**src/rtl/rns_pkg.sv**
```systemverilog
// Shared definitions for the RNS modulus-13 datapath blocks.
//   MOD13   : channel modulus
//   RES_W   : residue width in bits
//   state_t : accumulator controller states
package rns_pkg;

  localparam int unsigned MOD13 = 13;
  localparam int unsigned RES_W = 4;

  typedef enum logic [1:0] {
    IDLE  = 2'd0,
    ACCUM = 2'd1,
    DONE  = 2'd2
  } state_t;

endpackage

```
**src/rtl/add_mod_13.sv**
```systemverilog
// Combinational modulo-13 adder: y = (a + b) mod 13.
// Both operands are expected in 0..12. The sum is formed at RES_W+1 bits, and
// a single conditional subtraction of 13 brings it back into range.
//   a, b : input residues  [RES_W-1:0]
//   y    : output residue  [RES_W-1:0]
module add_mod_13
  import rns_pkg::*;
(
  input  logic [RES_W-1:0] a,
  input  logic [RES_W-1:0] b,
  output logic [RES_W-1:0] y
);

  logic [RES_W:0] sum;

  always_comb begin
    sum = {1'b0, a} + {1'b0, b};
    if (sum >= (RES_W + 1)'(MOD13)) begin
      y = RES_W'(sum - (RES_W + 1)'(MOD13));
    end else begin
      y = sum[RES_W-1:0];
    end
  end

endmodule

```
**src/rtl/rns_acc_mod_13.sv**
```systemverilog
// Streaming mod-13 accumulator. It sums `len` residues received over a
// valid/ready input stream and presents the result on a valid/ready output.
//
// Optional feature: when the macro RNS_ACC_RANGE_CHECK_EN is defined, input
// residues 13..15 are folded by subtracting 13, and the sticky err flag is
// raised. Without the macro, inputs pass through unreduced and err stays 0.
//
// Ports:
//   clk, rst_n          : clock, asynchronous active-low reset
//   start, len          : job request and beat count (sampled in IDLE)
//   in_valid/in_ready   : input residue handshake, in_res the residue
//   out_valid/out_ready : result handshake, out_res the mod-13 sum
//   busy                : controller not IDLE
//   err                 : out-of-range residue seen in current/last job
//
// state | meaning
// IDLE  | waiting for start; out_res keeps the last result
// ACCUM | accepting beats; counter holds the beats still to come
// DONE  | result valid; held until out_ready
module rns_acc_mod_13
  import rns_pkg::*;
#(
  parameter int LEN_W = 8
) (
  input  logic             clk,
  input  logic             rst_n,
  input  logic             start,
  input  logic [LEN_W-1:0] len,
  input  logic             in_valid,
  output logic             in_ready,
  input  logic [RES_W-1:0] in_res,
  output logic             out_valid,
  input  logic             out_ready,
  output logic [RES_W-1:0] out_res,
  output logic             busy,
  output logic             err
);

  state_t           state_q, state_d;
  logic [LEN_W-1:0] cnt_q, cnt_d;
  logic [RES_W-1:0] acc_q, acc_d;
  logic             err_q, err_d;

  logic             range_hit;
  logic [RES_W-1:0] res_eff;
  logic [RES_W-1:0] acc_sum;

`ifdef RNS_ACC_RANGE_CHECK_EN
  // 13..15 fold to 0..2 with one subtraction, so the adder always sees 0..12.
  assign range_hit = (in_res >= RES_W'(MOD13));
  assign res_eff   = range_hit ? RES_W'(in_res - RES_W'(MOD13)) : in_res;
`else
  assign range_hit = 1'b0;
  assign res_eff   = in_res;
`endif

  add_mod_13 u_add (
    .a (acc_q),
    .b (res_eff),
    .y (acc_sum)
  );

  always_comb begin
    state_d = state_q;
    cnt_d   = cnt_q;
    acc_d   = acc_q;
    err_d   = err_q;
    case (state_q)
      IDLE: begin
        if (start) begin
          acc_d   = '0;
          err_d   = 1'b0;
          cnt_d   = len;
          state_d = (len == '0) ? DONE : ACCUM;
        end
      end
      ACCUM: begin
        // in_ready is high throughout ACCUM, so in_valid alone marks a transfer.
        if (in_valid) begin
          acc_d = acc_sum;
          cnt_d = cnt_q - 1'b1;
          if (range_hit) begin
            err_d = 1'b1;
          end
          if (cnt_q == LEN_W'(1)) begin
            state_d = DONE;
          end
        end
      end
      DONE: begin
        if (out_ready) begin
          state_d = IDLE;
        end
      end
      default: state_d = IDLE;
    endcase
  end

  always_ff @(posedge clk or negedge rst_n) begin
    if (!rst_n) begin
      state_q <= IDLE;
      cnt_q   <= '0;
      acc_q   <= '0;
      err_q   <= 1'b0;
    end else begin
      state_q <= state_d;
      cnt_q   <= cnt_d;
      acc_q   <= acc_d;
      err_q   <= err_d;
    end
  end

  assign in_ready  = (state_q == ACCUM);
  assign out_valid = (state_q == DONE);
  assign busy      = (state_q != IDLE);
  assign out_res   = acc_q;
  assign err       = err_q;

endmodule
```
**config.mk**
```make
export PLATFORM = ihp-sg13g2
export DESIGN_NAME = rns_acc_mod_13
export DESIGN_NICKNAME = d
export VERILOG_FILES = /design/src/rtl/rns_pkg.sv /design/src/rtl/add_mod_13.sv /design/src/rtl/rns_acc_mod_13.sv
export SDC_FILE = /design/constraint.sdc
export NUM_CORES = 1
export LEC_CHECK = 0
export BUFFER_PORTS_ARGS = -buffer_cell sg13g2_buf_2
export CAP_MARGIN = 0
export CORE_ASPECT_RATIO = 1.1
export CORE_MARGIN = 25
export CORE_UTILIZATION = 25
export CTS_BUF_LIST = sg13g2_buf_4
export DETAILED_ROUTE_END_ITERATION = 6
export GPL_TIMING_DRIVEN = 0
export HOLD_SLACK_MARGIN = 0.05
export SLEW_MARGIN = 15
export SYNTH_ARGS = -nofsm -noshare
export SYNTH_HDL_FRONTEND = slang
export SYNTH_SLANG_ARGS = --single-unit
export TNS_END_PERCENT = 50
```
**constraint.sdc**
```tcl
create_clock -name clk -period 1.75 [get_ports clk]
set_clock_uncertainty 0.1 [all_clocks]
set_input_delay 0.2625 -clock clk [delete_from_list [all_inputs] [get_ports clk]]
set_output_delay 0.2625 -clock clk [all_outputs]
set_load 0.01 [all_outputs]
```
; ---- After elaboration in Yosys (flattened, before gate mapping)
; Cells that the tools add are included.
[word_totals]
register_bits = 14
input_bits = 17
out_inout_bits = 8
word_cells = 33
[classes]
addsub = 3
n_lt_le_gt_ge = 1
eq_ne = 7
mux = 13
n_reduce_logical = 6
[ops]
columns = operator, n
row1 = $mux W8, 2
row2 = $pmux W8 S2, 1
row3 = $mux W4, 3
row4 = $mux W2, 5
row5 = $eq A8 B1 Y1 const B, 1
row6 = $logic_not A8 Y1, 1
row7 = $pmux W4 S2, 1
row8 = $sub A8 B1 Y8 const B, 1
row9 = $pmux W2 S3, 1
row10 = $add A4 B4 Y5, 1
row11 = $ge A5 B4 Y1 const B, 1
row12 = $ne A2 B1 Y1 const B, 2
row13 = $ne A2 B2 Y1 const B, 2
row14 = $reduce_and A4 Y1, 1
row15 = $reduce_bool A2 Y1, 2
row16 = $sub A4 B4 Y4 const B, 1
row17 = $reduce_and A3 Y1, 1
row18 = $eq A2 B1 Y1 const B, 1
row19 = $eq A2 B2 Y1 const B, 1
row20 = $logic_not A2 Y1, 1

; ---- Logic depth before layout (Yosys ltp)
; Gate-level depths: netlist of run 1.
[logic_depth]
word_depth = 5
depth_mapped = 8
depth_no_buf = 8

; ---- Hierarchy
; Synthesis of run 1 repeated with hierarchy kept, for this count alone.
[hier_totals]
hier_cells = 155
hier_area_um2 = 2176.9
[by_module_without_submodules]
columns = mod, instances, cells_per_inst, area_each_um2, seq_area_each_um2
row1 = rns_acc_mod_13, 1, 99, 1578.2, 685.8
row2 = add_mod_13, 1, 56, 598.7, 0.0

; ---- Worst setup path before layout of run 1
; OpenSTA, ideal clock, no wires.
[synth_timing]
kind = input port to flip-flop
startpoint = in in_res[2]
endpoint = reg acc_q[0], in the netlist out_res[0]
setup_ns = 0.121
t_arrival_ns = 1.306
required_time_ns = 1.529
setup_slack_ns = 0.223
path_stages = 8
n_path_buf = 0
path_cell_list = xor2_1 -> o21ai_1 -> nand3_1 -> o21ai_1 -> nand3_1 -> xor2_1 -> or3_1 -> nand3_1
[synth_between]
elab_chain_cells = 5
[synth_rtl]
columns = item, line_no
row1 = "start, declared", rns_acc_mod_13.sv:31  ; input logic [RES_W-1:0] in_res,
row2 = $add A4 B4 Y5, add_mod_13.sv:17  ; sum = {1'b0, a} + {1'b0, b};
row3 = $ge A5 B4 Y1, add_mod_13.sv:18  ; if (sum >= (RES_W + 1)'(MOD13)) begin
row4 = $mux W4, add_mod_13.sv:18
row5 = $mux W4, rns_acc_mod_13.sv:79  ; if (in_valid) begin
row6 = $pmux W4 S2, rns_acc_mod_13.sv:68  ; case (state_q)
row7 = "end signal, assigned", rns_acc_mod_13.sv:103  ; acc_q <= '0;
row8 = "end signal, assigned", rns_acc_mod_13.sv:108  ; acc_q <= acc_d;
row9 = "end, declared", rns_acc_mod_13.sv:41  ; logic [RES_W-1:0] acc_q, acc_d;
; Every way passes these cells. The select of a mux whose other input is x is not followed.
; A chain may end at the register's enable or synchronous reset.

; ---- Final worst setup path of run 1
[layout_timing]
startpoint = reg state_q[0]
endpoint = reg cnt_q[5]
[layout_between]
elab_chain_cells = 3
word_cells_on_any_way = 7
classes_between = eq/ne (3) / mux (1) / reduce/logical (3)
[layout_rtl]
columns = item, line_no
row1 = "start, declared", rns_acc_mod_13.sv:39  ; state_t state_q, state_d;
row2 = "start signal, assigned", rns_acc_mod_13.sv:106  ; state_q <= state_d;
row3 = $eq A2 B1 Y1 or $logic_not A2 Y1 (tied branches), rns_acc_mod_13.sv:68
row4 = $ne A2 B2 Y1 (no line) or $reduce_bool A2 Y1 (tied branches), n/a
row5 = $reduce_and A3 Y1 (no line), n/a
row6 = "end signal, assigned", rns_acc_mod_13.sv:107  ; cnt_q <= cnt_d;
row7 = "end, declared", rns_acc_mod_13.sv:40  ; logic [LEN_W-1:0] cnt_q, cnt_d;
; Parallel ways exist; a longest one is shown, timed or not.

==> results of run 1 <==
==> worst paths after layout <==
check                        endpoint  cells past startpoint  slack (ns)
hold / removal               cnt_q[1]                      3        0.18
min in group asynchronous    cnt_q[4]                      2        0.36
max in group asynchronous  out_res[2]                      2        1.12
hold reg to reg              cnt_q[7]                      2        0.19
setup / recovery             cnt_q[5]                      9        0.15
setup reg to reg             cnt_q[5]                      9        0.15
==> layout by cell type, fill, tap and decap left out <==
| cell type | n |
|---|---|
| a21o_1 | 5 |
| a21oi_1 | 10 |
| a221oi_1 | 1 |
| a22oi_1 | 9 |
| and2_1 | 4 |
| and3_1 | 1 |
| and4_1 | 1 |
| buf_1 | 8 |
| buf_2 | 23 |
| buf_4 | 6 |
| dfrbpq_1 | 14 |
| inv_1 | 7 |
| mux2_1 | 2 |
| nand2_1 | 16 |
| nand2b_1 | 1 |
| nand3_1 | 7 |
| nand3b_1 | 4 |
| nand4_1 | 2 |
| nor2_1 | 14 |
| nor2b_1 | 1 |
| nor3_1 | 7 |
| nor4_1 | 3 |
| o21ai_1 | 20 |
| or2_1 | 1 |
| or3_1 | 1 |
| tielo | 1 |
| xnor2_1 | 2 |
| xor2_1 | 3 |
==> worst max-delay path: stages (launching register included) <==
cell and delay [ns]:
dfrbpq_1 0.18, buf_1 0.08, buf_1 0.17, mux2_1 0.21, nand2_1 0.07, buf_1 0.18
buf_4 0.15, buf_1 0.17, a22oi_1 0.11, o21ai_1 0.05
==> Yosys cell counts <==
cell      instances
o21ai_1          20
nand2_1          16
dfrbpq_1         14
nor2_1           14
a21oi_1          10
a22oi_1           9
inv_1             7
nand3_1           7
nor3_1            7
a21o_1            5
and2_1            4
nand3b_1          4
nor4_1            3
xor2_1            3
buf_1             2
mux2_1            2
nand4_1           2
xnor2_1           2
a221oi_1          1
and3_1            1
and4_1            1
buf_4             1
nand2b_1          1
nor2b_1           1
or2_1             1
or3_1             1
tielo             1
==> sequential cells by signal (all words and copies together), names as in the netlist <==
| name | cells |
|---|---|
| cnt_q | 8 |
| state_q | 2 |
| out_res | 4 |
==> stage by stage <==
| step | TNS [ns] | instances | utilization [%] |
|---|---|---|---|
| 2_1_floorplan | 0 | 140 | - |
| 3_3_place_gp | -0.00464 | 163 | 29.3 |
| 3_5_place_dp | -0.0569 | 169 | 29.9 |
| 4_1_cts | 0 | 172 | 30.5 |
| 5_1_grt | 0 | 174 | 30.9 |
| 6_report | 0 | 174 | 30.9 |
==> layout make-up <==
| class | count | area (um2) | share of cell area [%] |
|---|---|---|---|
| Multi-Input combinational cell | 115 | 1110 | 50.6 |
| Sequential cell | 14 | 686 | 31.2 |
| Timing Repair Buffer | 31 | 281 | 12.8 |
| Clock buffer | 3 | 43.5 | 1.98 |
| Inverter | 7 | 38.1 | 1.74 |
| Buffer | 3 | 29.0 | 1.32 |
| Tie cell | 1 | 7.26 | 0.331 |
==> power groups by stage <==
stage / registers [mW] / clock network, mW / logic (mW)
after floorplan: 0.729 / 0 / 0.498
after global placement: 0.749 / 0 / 0.671
after detailed placement: 0.740 / 0 / 0.707
after CTS: 0.735 / 0.134 / 0.708
after global routing: 0.749 / 0.147 / 0.840
final: 0.733 / 0.132 / 0.744
==> cells by family (layout without fill, tap and decap cells) <==
group / Yosys count / in the layout / share of synthesized area, %
and+or+nand+nor: 63 / 63 / 29.6
buffers and inverters: 10 / 44 / 3.59
other: 1 / 1 / 0.388
AOI/OAI and AO/OA: 45 / 45 / 23.9
muxes: 2 / 2 / 1.94
xor gates and xnor gates: 5 / 5 / 3.88
DFF: 14 / 14 / 36.7
==> per-layer routing <==
metal   wire [um]  part of all wire, %  vias to the layer above
Metal4         84                  2.1                        0
Metal5          0                    0                        -
Metal2       1940                   48                      499
Metal1          -                    -                      582
Metal3       2050                   50                       26
==> results.toml, run 1 <==
[placed_design]
dp_hpwl_um = 3330
io_buffers = 23
place_congestion = 0.503
pre_cts_ws_ns = -0.0331
dpl_cell_area_um2 = 2120

[finish]
nets = 193
area_delta_synth_final_pct = 17.4
fillers = 502
diodes = 0
finalInstanceArea_um2 = 2200
drive_gt1_share_pct = 16.7

[clocking]
clk_latency_ns = 0.18
clk_pin_slew_ns = 0.05
cts_buffers = 3
post_cts_resized = 0
htree_levels = 1
cts_tree = "built"
clk_path_buf_depth = 2
clock-root-buffer = "buf_4"
postCtsHoldBufs = 0
clock-sinks = 14
cts_setup_buffers = 0

[floorplan]
core-area_um2 = 7090
rows = 23
initial_core_util_pct = 26.4
fp.dieH_um = 141
die_area_um2 = 18600
taps = 0
boundaryPins = 25
die_w_um = 132

[pwr]
power.switching_uw = 580
peakVddDrop_mv = 3.27
p_total_mw = 1.61
combinationalPowerShare_pct = 46.2
clkPwrFrac_pct = 8.2
p_per_area_nw_per_um2 = 733
switching_share_pct = 36.1
power.internal_mw = 1.03
p_leak_nw = 311
pwr-share-seq_pct = 45.6

[worst_setup_path]
cp-end-kind = "flop"
critPathKind = "reg2reg"
start_kind = "flop"
required_ns = 1.69
arrival_ns = 1.55
critPathMaxFanout = 8
crit_path_start = "state_q[0]"
r2r-start = "state_q[0]"

[route]
num_vias = 1107
final_antenna_net_count = 0
wl_um = 4070
post_drt_via_cell_ratio = 6.36
wl_per_cell_um = 23.4
drc = 0
drtIter0Drc = 71
first_pass_iters = 4

[yosys]
synth_top_cell_by_area = "dfrbpq_1"
synth.top_cells.by_area = "dfrbpq_1, o21ai_1, nand2_1, nor2_1, a22oi_1"
yosys.area.top_type_share_pct = 36.7
synth_cells = 140
synth_cell_type_count = 27
syn-cell-area_um2 = 1870
synth.avg_cell_area_um2 = 13.4
ys_ff_latch = 14
ys_seq_area_share_pct = 36.7
syn_nets = 157
ys_warn_count = 1

[timing]
hold_viol_final = 0
setup_viol = 0
fin_crit_ns = 1.60
final-max-slew-violation-count = 0
period_share_pct = 91.6
hold_slack_ns = 0.175
worst_pin_slew_ns = 0.249
max_clock_freq_mhz = 624
worst_slack_ns = 0.147
rsz0062_at_grt = "false"
drv_fanout = 0
maxSlewHeadroom_pct = 90.1

[global_route]
grt_pass1_wl_um = 6330
antenna_found_initial = 0
grt.busiest_layer = "Metal2"
grt_use_metal3_pct = 5.45
grtUsageTotal_pct = 2.96
use_metal2_pct = 6.49
gr-usage-metal4_pct = 0
overflow = 0
grt_pass1_vias = 1090
grt_max_degree = 9

[flow_run]
cap_violations = 0

[hold_path]
hp-class = "in2reg"
worstHoldStart = "len[1]"

[run_status]
outcome = "complete, no violations"
(Power assumes the default switching activity.)
==> run 2: changes to the inputs <==
CORE_AREA = 25 25 88 91   (was unset)
CORE_ASPECT_RATIO = unset   (was 1.1)
CORE_MARGIN = unset   (was 25)
CORE_UTILIZATION = unset   (was 25)
DIE_AREA = 0 0 113 116   (was unset)
HOLD_SLACK_MARGIN = 0.15   (was 0.05)
PLACE_DENSITY = 0.72   (was unset)
REMOVE_ABC_BUFFERS = 1   (was unset)
==> run 2 against run 1 <==
  * Sequential cell count stayed put
  * Critical path depth up 1
  * Maximum frequency rose by 1.7%
  * Sequential share of layout area rose by 0.18 points
  * Sequential power is essentially flat
  * Setup slack better by 0.027 ns
  * First-iteration DRC count rose by 35%
  * Combinational power down 1%
  * Via count decreased by 1.2%
  * Clock power is 5% lower
  * Cell count decreased by 0.57%
  * Die area fell by 30%
==> results.toml, run 2 (synthesized netlist as in run 1, its figures left out) <==
[worst_setup_path]
crit_path_start = "out_res[1]"
cp-end-kind = "flop"
start_kind = "flop"
reg2reg_depth = 10
r2r-start = "out_res[1]"
critPathKind = "reg2reg"
required_ns = 1.71
arrival_ns = 1.54
critPathMaxFanout = 8

[timing]
rsz0062_at_grt = "false"
setup_viol = 0
period_share_pct = 90.1
drv_fanout = 0
max_clock_freq_mhz = 635
maxSlewHeadroom_pct = 90.3
hold_viol_final = 0
final-max-slew-violation-count = 0
fin_crit_ns = 1.58
worst_pin_slew_ns = 0.242

[finish]
stdcell_count = 173
diodes = 0
drive_gt1_share_pct = 16.8
finalInstanceArea_um2 = 2180
largest_reg_flops = 8
top_register = "cnt_q"
fillers = 245
final_cell_mix = "buf_2, o21ai_1, nand2_1, nor2_1, dfrbpq_1"
nets = 192
final_common_cell = "buf_2"
area_delta_synth_final_pct = 16.7

[floorplan]
die_w_um = 113
core-area_um2 = 4010
fp.dieH_um = 116
boundaryPins = 25
rows = 17
die_area_um2 = 13100
initial_core_util_pct = 46.7
taps = 0

[placed_design]
io_buffers = 23
dpl.cell_count = 167
place_congestion = 0.511
dp_hpwl_um = 3180
dpl_cell_area_um2 = 2100

[hold_path]
holdPathStages = 3
hp-class = "in2reg"
worstHoldStart = "start"

[global_route]
grt_pass1_vias = 1044
grtUsageTotal_pct = 4.13
grt_max_degree = 9
grt_pass1_wl_um = 6240
overflow = 0
antenna_found_initial = 0

[route]
drc = 0
first_pass_iters = 4
final_antenna_net_count = 0
num_vias = 1094
post_drt_via_cell_ratio = 6.32
wl_per_cell_um = 21.8
wl_um = 3770
drtIter0Drc = 96

[clocking]
clk_path_buf_depth = 2
clk_latency_ns = 0.17
clock-sinks = 14
clock-root-buffer = "buf_4"
htree_levels = 1
clk_pin_slew_ns = 0.05
cts_buffers = 3
cts_tree = "built"

[pwr]
p_leak_nw = 123
p_per_area_nw_per_um2 = 730
peakVddDrop_mv = 10.9

[run_status]
outcome = "complete, no violations"

[flow_run]
cap_violations = 0
==> run 2: worst max-delay path, stage by stage (launching register included) <==
cell	delay [ns]
dfrbpq_1	0.18
buf_1	0.14
nor2_1	0.15
nor2_1	0.06
a22oi_1	0.20
nand3b_1	0.13
nand3_1	0.07
buf_4	0.11
mux2_1	0.17
a21oi_1	0.07
nand3b_1	0.07
==> run 2: cell type report <==
type / instances / area [um2] / area share, %
multi-input combinational: 115 / 1110 / 50.9
sequential: 14 / 686 / 31.4
timing repair buffer: 33 / 298 / 13.6
clock buffer: 3 / 43.5 / 2.00
inverter: 7 / 38.1 / 1.75
tie: 1 / 7.26 / 0.333
==> run 2: repair_timing <==
action | CTS | global route
resized for setup | 0 | 1
endpoints found under the setup margin | 0 | 6
hold buffers | 0 | 0
setup buffers | 0 | 3
hold endpoints to repair | 0 | 0
==> run 2: power breakdown <==
part / internal [mW] / switching (mW) / total [mW]
Clock: 0.0632 / 0.0621 / 0.125
Sequential: 0.640 / 0.0953 / 0.735
Combinational: 0.323 / 0.411 / 0.733
==> run 2: per-layer routing <==
metal	up-vias	wire [um]	GRT usage (%)
Metal2	478	1970	10.9
Metal4	0	163	0
Metal3	37	1640	6.13
Metal1	579	-	-
Metal5	-	0	0
==> run 2: path summary, 6_finish.rpt <==
path | endpoint | slack (ns)
max | out_res[1] | 0.17
min | state_q[0] | 0.17
max reg2reg | out_res[1] | 0.17
min reg2reg | cnt_q[7] | 0.21
max in group asynchronous | cnt_q[4] | 1.12
min in group asynchronous | cnt_q[6] | 0.35
==> run 2: metrics by stage <==
stage          total power, mW  hold slack [ns]  utilization (%)  TNS (ns)  setup slack, ns
6_report                  1.59            0.169             54.4         0            0.174
5_1_grt                   1.72            0.172             54.4         0          0.00312
4_1_cts                   1.56            0.166             53.5         0          0.00978
3_5_place_dp              1.43            0.198             52.4    -0.125          -0.0464
3_3_place_gp              1.38            0.178             51.1         0           0.0132
2_1_floorplan             1.21            0.163                -         0            0.223
==> run 3: changes to the inputs <==
ABC_AREA = 0   (was unset)
PLACE_DENSITY = 0.8   (was 0.72)
SYNTH_HIERARCHICAL = 1   (was unset)
==> run 3 against run 2 <==
  * Count of clock-buffer cells in the layout unchanged
  * Sequential power decreased by 0.5%
  * Critical path depth increased by 1
  * Design area increased by 9.7%
  * Via count increased by 15%
  * Maximum frequency decreased by 0.26%
  * Critical path type is now in2reg
  * Highest routed layer unchanged
==> results.toml, run 3 <==
[run_status]
outcome = "complete, no violations"

[floorplan]
boundaryPins = 25
fp.dieH_um = 116
core-area_um2 = 4010
taps = 0
rows = 17
initial_core_util_pct = 54.3
die_area_um2 = 13100
die_w_um = 113

[clocking]
htree_levels = 1
clk_path_buf_depth = 2
cts_tree = "built"
clk_pin_slew_ns = 0.05
cts_buffers = 3
clk_latency_ns = 0.17
clock-root-buffer = "buf_4"
clock-sinks = 14

[yosys]
synth_top_cell_by_area = "dfrbpq_1"
synth.avg_cell_area_um2 = 14.0
synthSimpleGateAreaFrac_pct = 27.3
synth_cells = 155
synth_most_common_cell = "o21ai_1"
yosys.area.top_type_share_pct = 31.5
ys_seq_area_share_pct = 31.5
synth_xor_area_share_pct = 4.67
synth_compound_area_share_pct = 23.8
synth.top_cells.by_area = "dfrbpq_1, o21ai_1, a22oi_1, a21oi_1, buf_8"
synth_mux_area_share_pct = 1.83
synth_top_cells_by_count = "o21ai_1, dfrbpq_1, inv_1"
ys_warn_count = 4
synth_top_flop_cell = "dfrbpq_1"
synth_comb_area_leader = "simple AND/OR/NAND/NOR gates"
ys_ff_latch = 14
synth_cell_type_count = 35
syn-cell-area_um2 = 2180

[finish]
finalInstanceArea_um2 = 2400
stdcell_count = 190
largest_reg_flops = 8
area_delta_synth_final_pct = 10.0
drive_gt1_share_pct = 19.5
nets = 209
final_common_cell = "buf_2"
final_cell_mix = "buf_2, o21ai_1, dfrbpq_1, inv_1, buf_1"
diodes = 0
top_register = "cnt_q"
fillers = 228

[hold_path]
worstHoldStart = "out_ready"
hp-class = "in2reg"
holdPathStages = 3
holdPathEnd = "state_q[1]"

[timing]
period_share_pct = 90.3
worst_pin_slew_ns = 0.287
max_clock_freq_mhz = 633
hold_viol_final = 0
setup_viol = 0
maxSlewHeadroom_pct = 88.6
final-max-slew-violation-count = 0
totalNegativeSetupSlack_ns = 0
rsz0062_at_grt = "false"
fin_crit_ns = 1.58
hold_slack_ns = 0.203
drv_fanout = 0

[global_route]
grt_use_metal3_pct = 6.77
grtUsageTotal_pct = 4.79
overflow = 0
grt.busiest_layer = "Metal2"
antenna_found_initial = 0
grt_pass1_wl_um = 7230
grt_max_degree = 9
use_metal2_pct = 13.0
grt_pass1_vias = 1201
gr-usage-metal4_pct = 0

[worst_setup_path]
critPathMaxFanout = 8
cp-end-kind = "flop"
critPathKind = "in2reg"
reg2reg_depth = 9
r2r-start = "out_res[2]"
rr_endpoint = "out_res[1]"
start_kind = "input pin"
regToRegSetupSlack_ns = 0.19
required_ns = 1.71
arrival_ns = 1.54

[pwr]
p_per_area_nw_per_um2 = 677
p_leak_nw = 112
peakVddDrop_mv = 5.96

[route]
drc = 0
drtIter0Drc = 163
post_drt_via_cell_ratio = 6.64
first_pass_iters = 4
wl_um = 4530
num_vias = 1261
final_antenna_net_count = 0
wl_per_cell_um = 23.9

[placed_design]
place_congestion = 0.519
dpl.cell_count = 185
dpl_cell_area_um2 = 2330
dp_hpwl_um = 3700
io_buffers = 23

[flow_run]
cap_violations = 0
run 3: where the power goes:
group	switching, mW	internal, mW	total (mW)
logic	0.428	0.339	0.767
clock network	0.0612	0.0632	0.125
registers	0.114	0.617	0.731
run 3: cell type report:
cell class                      instances  area, um2  area share [%]
Multi-Input combinational cell        120       1260            52.4
Sequential cell                        14        686            28.6
Clock buffer                            3       43.5            1.82
Inverter                               14       81.6            3.41
Timing Repair Buffer                   38        321            13.4
Tie cell                                1       7.26           0.303
run 3: stage by stage:
step	utilization, %	setup slack (ns)	total power, mW
2_1_floorplan	-	0.346	1.24
3_3_place_gp	55.8	0.122	1.39
3_5_place_dp	58.2	-0.0494	1.48
4_1_cts	59.3	0.114	1.60
5_1_grt	59.7	0.0125	1.75
6_report	59.7	0.170	1.62
run 3: timing repair:
item / in CTS / in global routing
resized for setup: 0 / 1
setup buffers: 0 / 2
endpoints found under the setup margin: 0 / 3
hold buffers: 0 / 0
run 3: per-layer routing:
| layer | up-vias | routed length, um | part of all wire, % |
|---|---|---|---|
| Metal1 | 640 | - | - |
| Metal5 | - | 0 | 0 |
| Metal3 | 45 | 1990 | 44 |
| Metal2 | 576 | 2380 | 53 |
| Metal4 | 0 | 165 | 3.6 |
run 3: cells by family after synthesis:
group           after synthesis
other cells                   1
compound gates               50
simple gates                 61
flops                        14
xor+xnor                      7
buf+inv                      20
mux                           2
run 3: how the worst max path moves through the flow:
stage / cells after the start / end / start / slack [ns]
floorplan: 8 / out_res[1] / out_res[0] / 0.35
global placement: 9 / out_res[1] / in_res[0] / 0.12
detailed placement: 10 / out_res[1] / in_res[0] / -0.05
CTS: 8 / out_res[1] / out_res[2] / 0.11
global route: 10 / out_res[1] / out_res[0] / 0.01
finish: 11 / out_res[1] / in_res[0] / 0.17
run 3: worst max-delay path, cell delays in order:
cell and delay (ns):
buf_2 0.06, buf_1 0.16, a21o_1 0.17, and2_1 0.10
a221oi_1 0.07, buf_2 0.12, a221oi_1 0.19, o21ai_1 0.13
a221oi_1 0.15, a22oi_1 0.10, inv_1 0.04
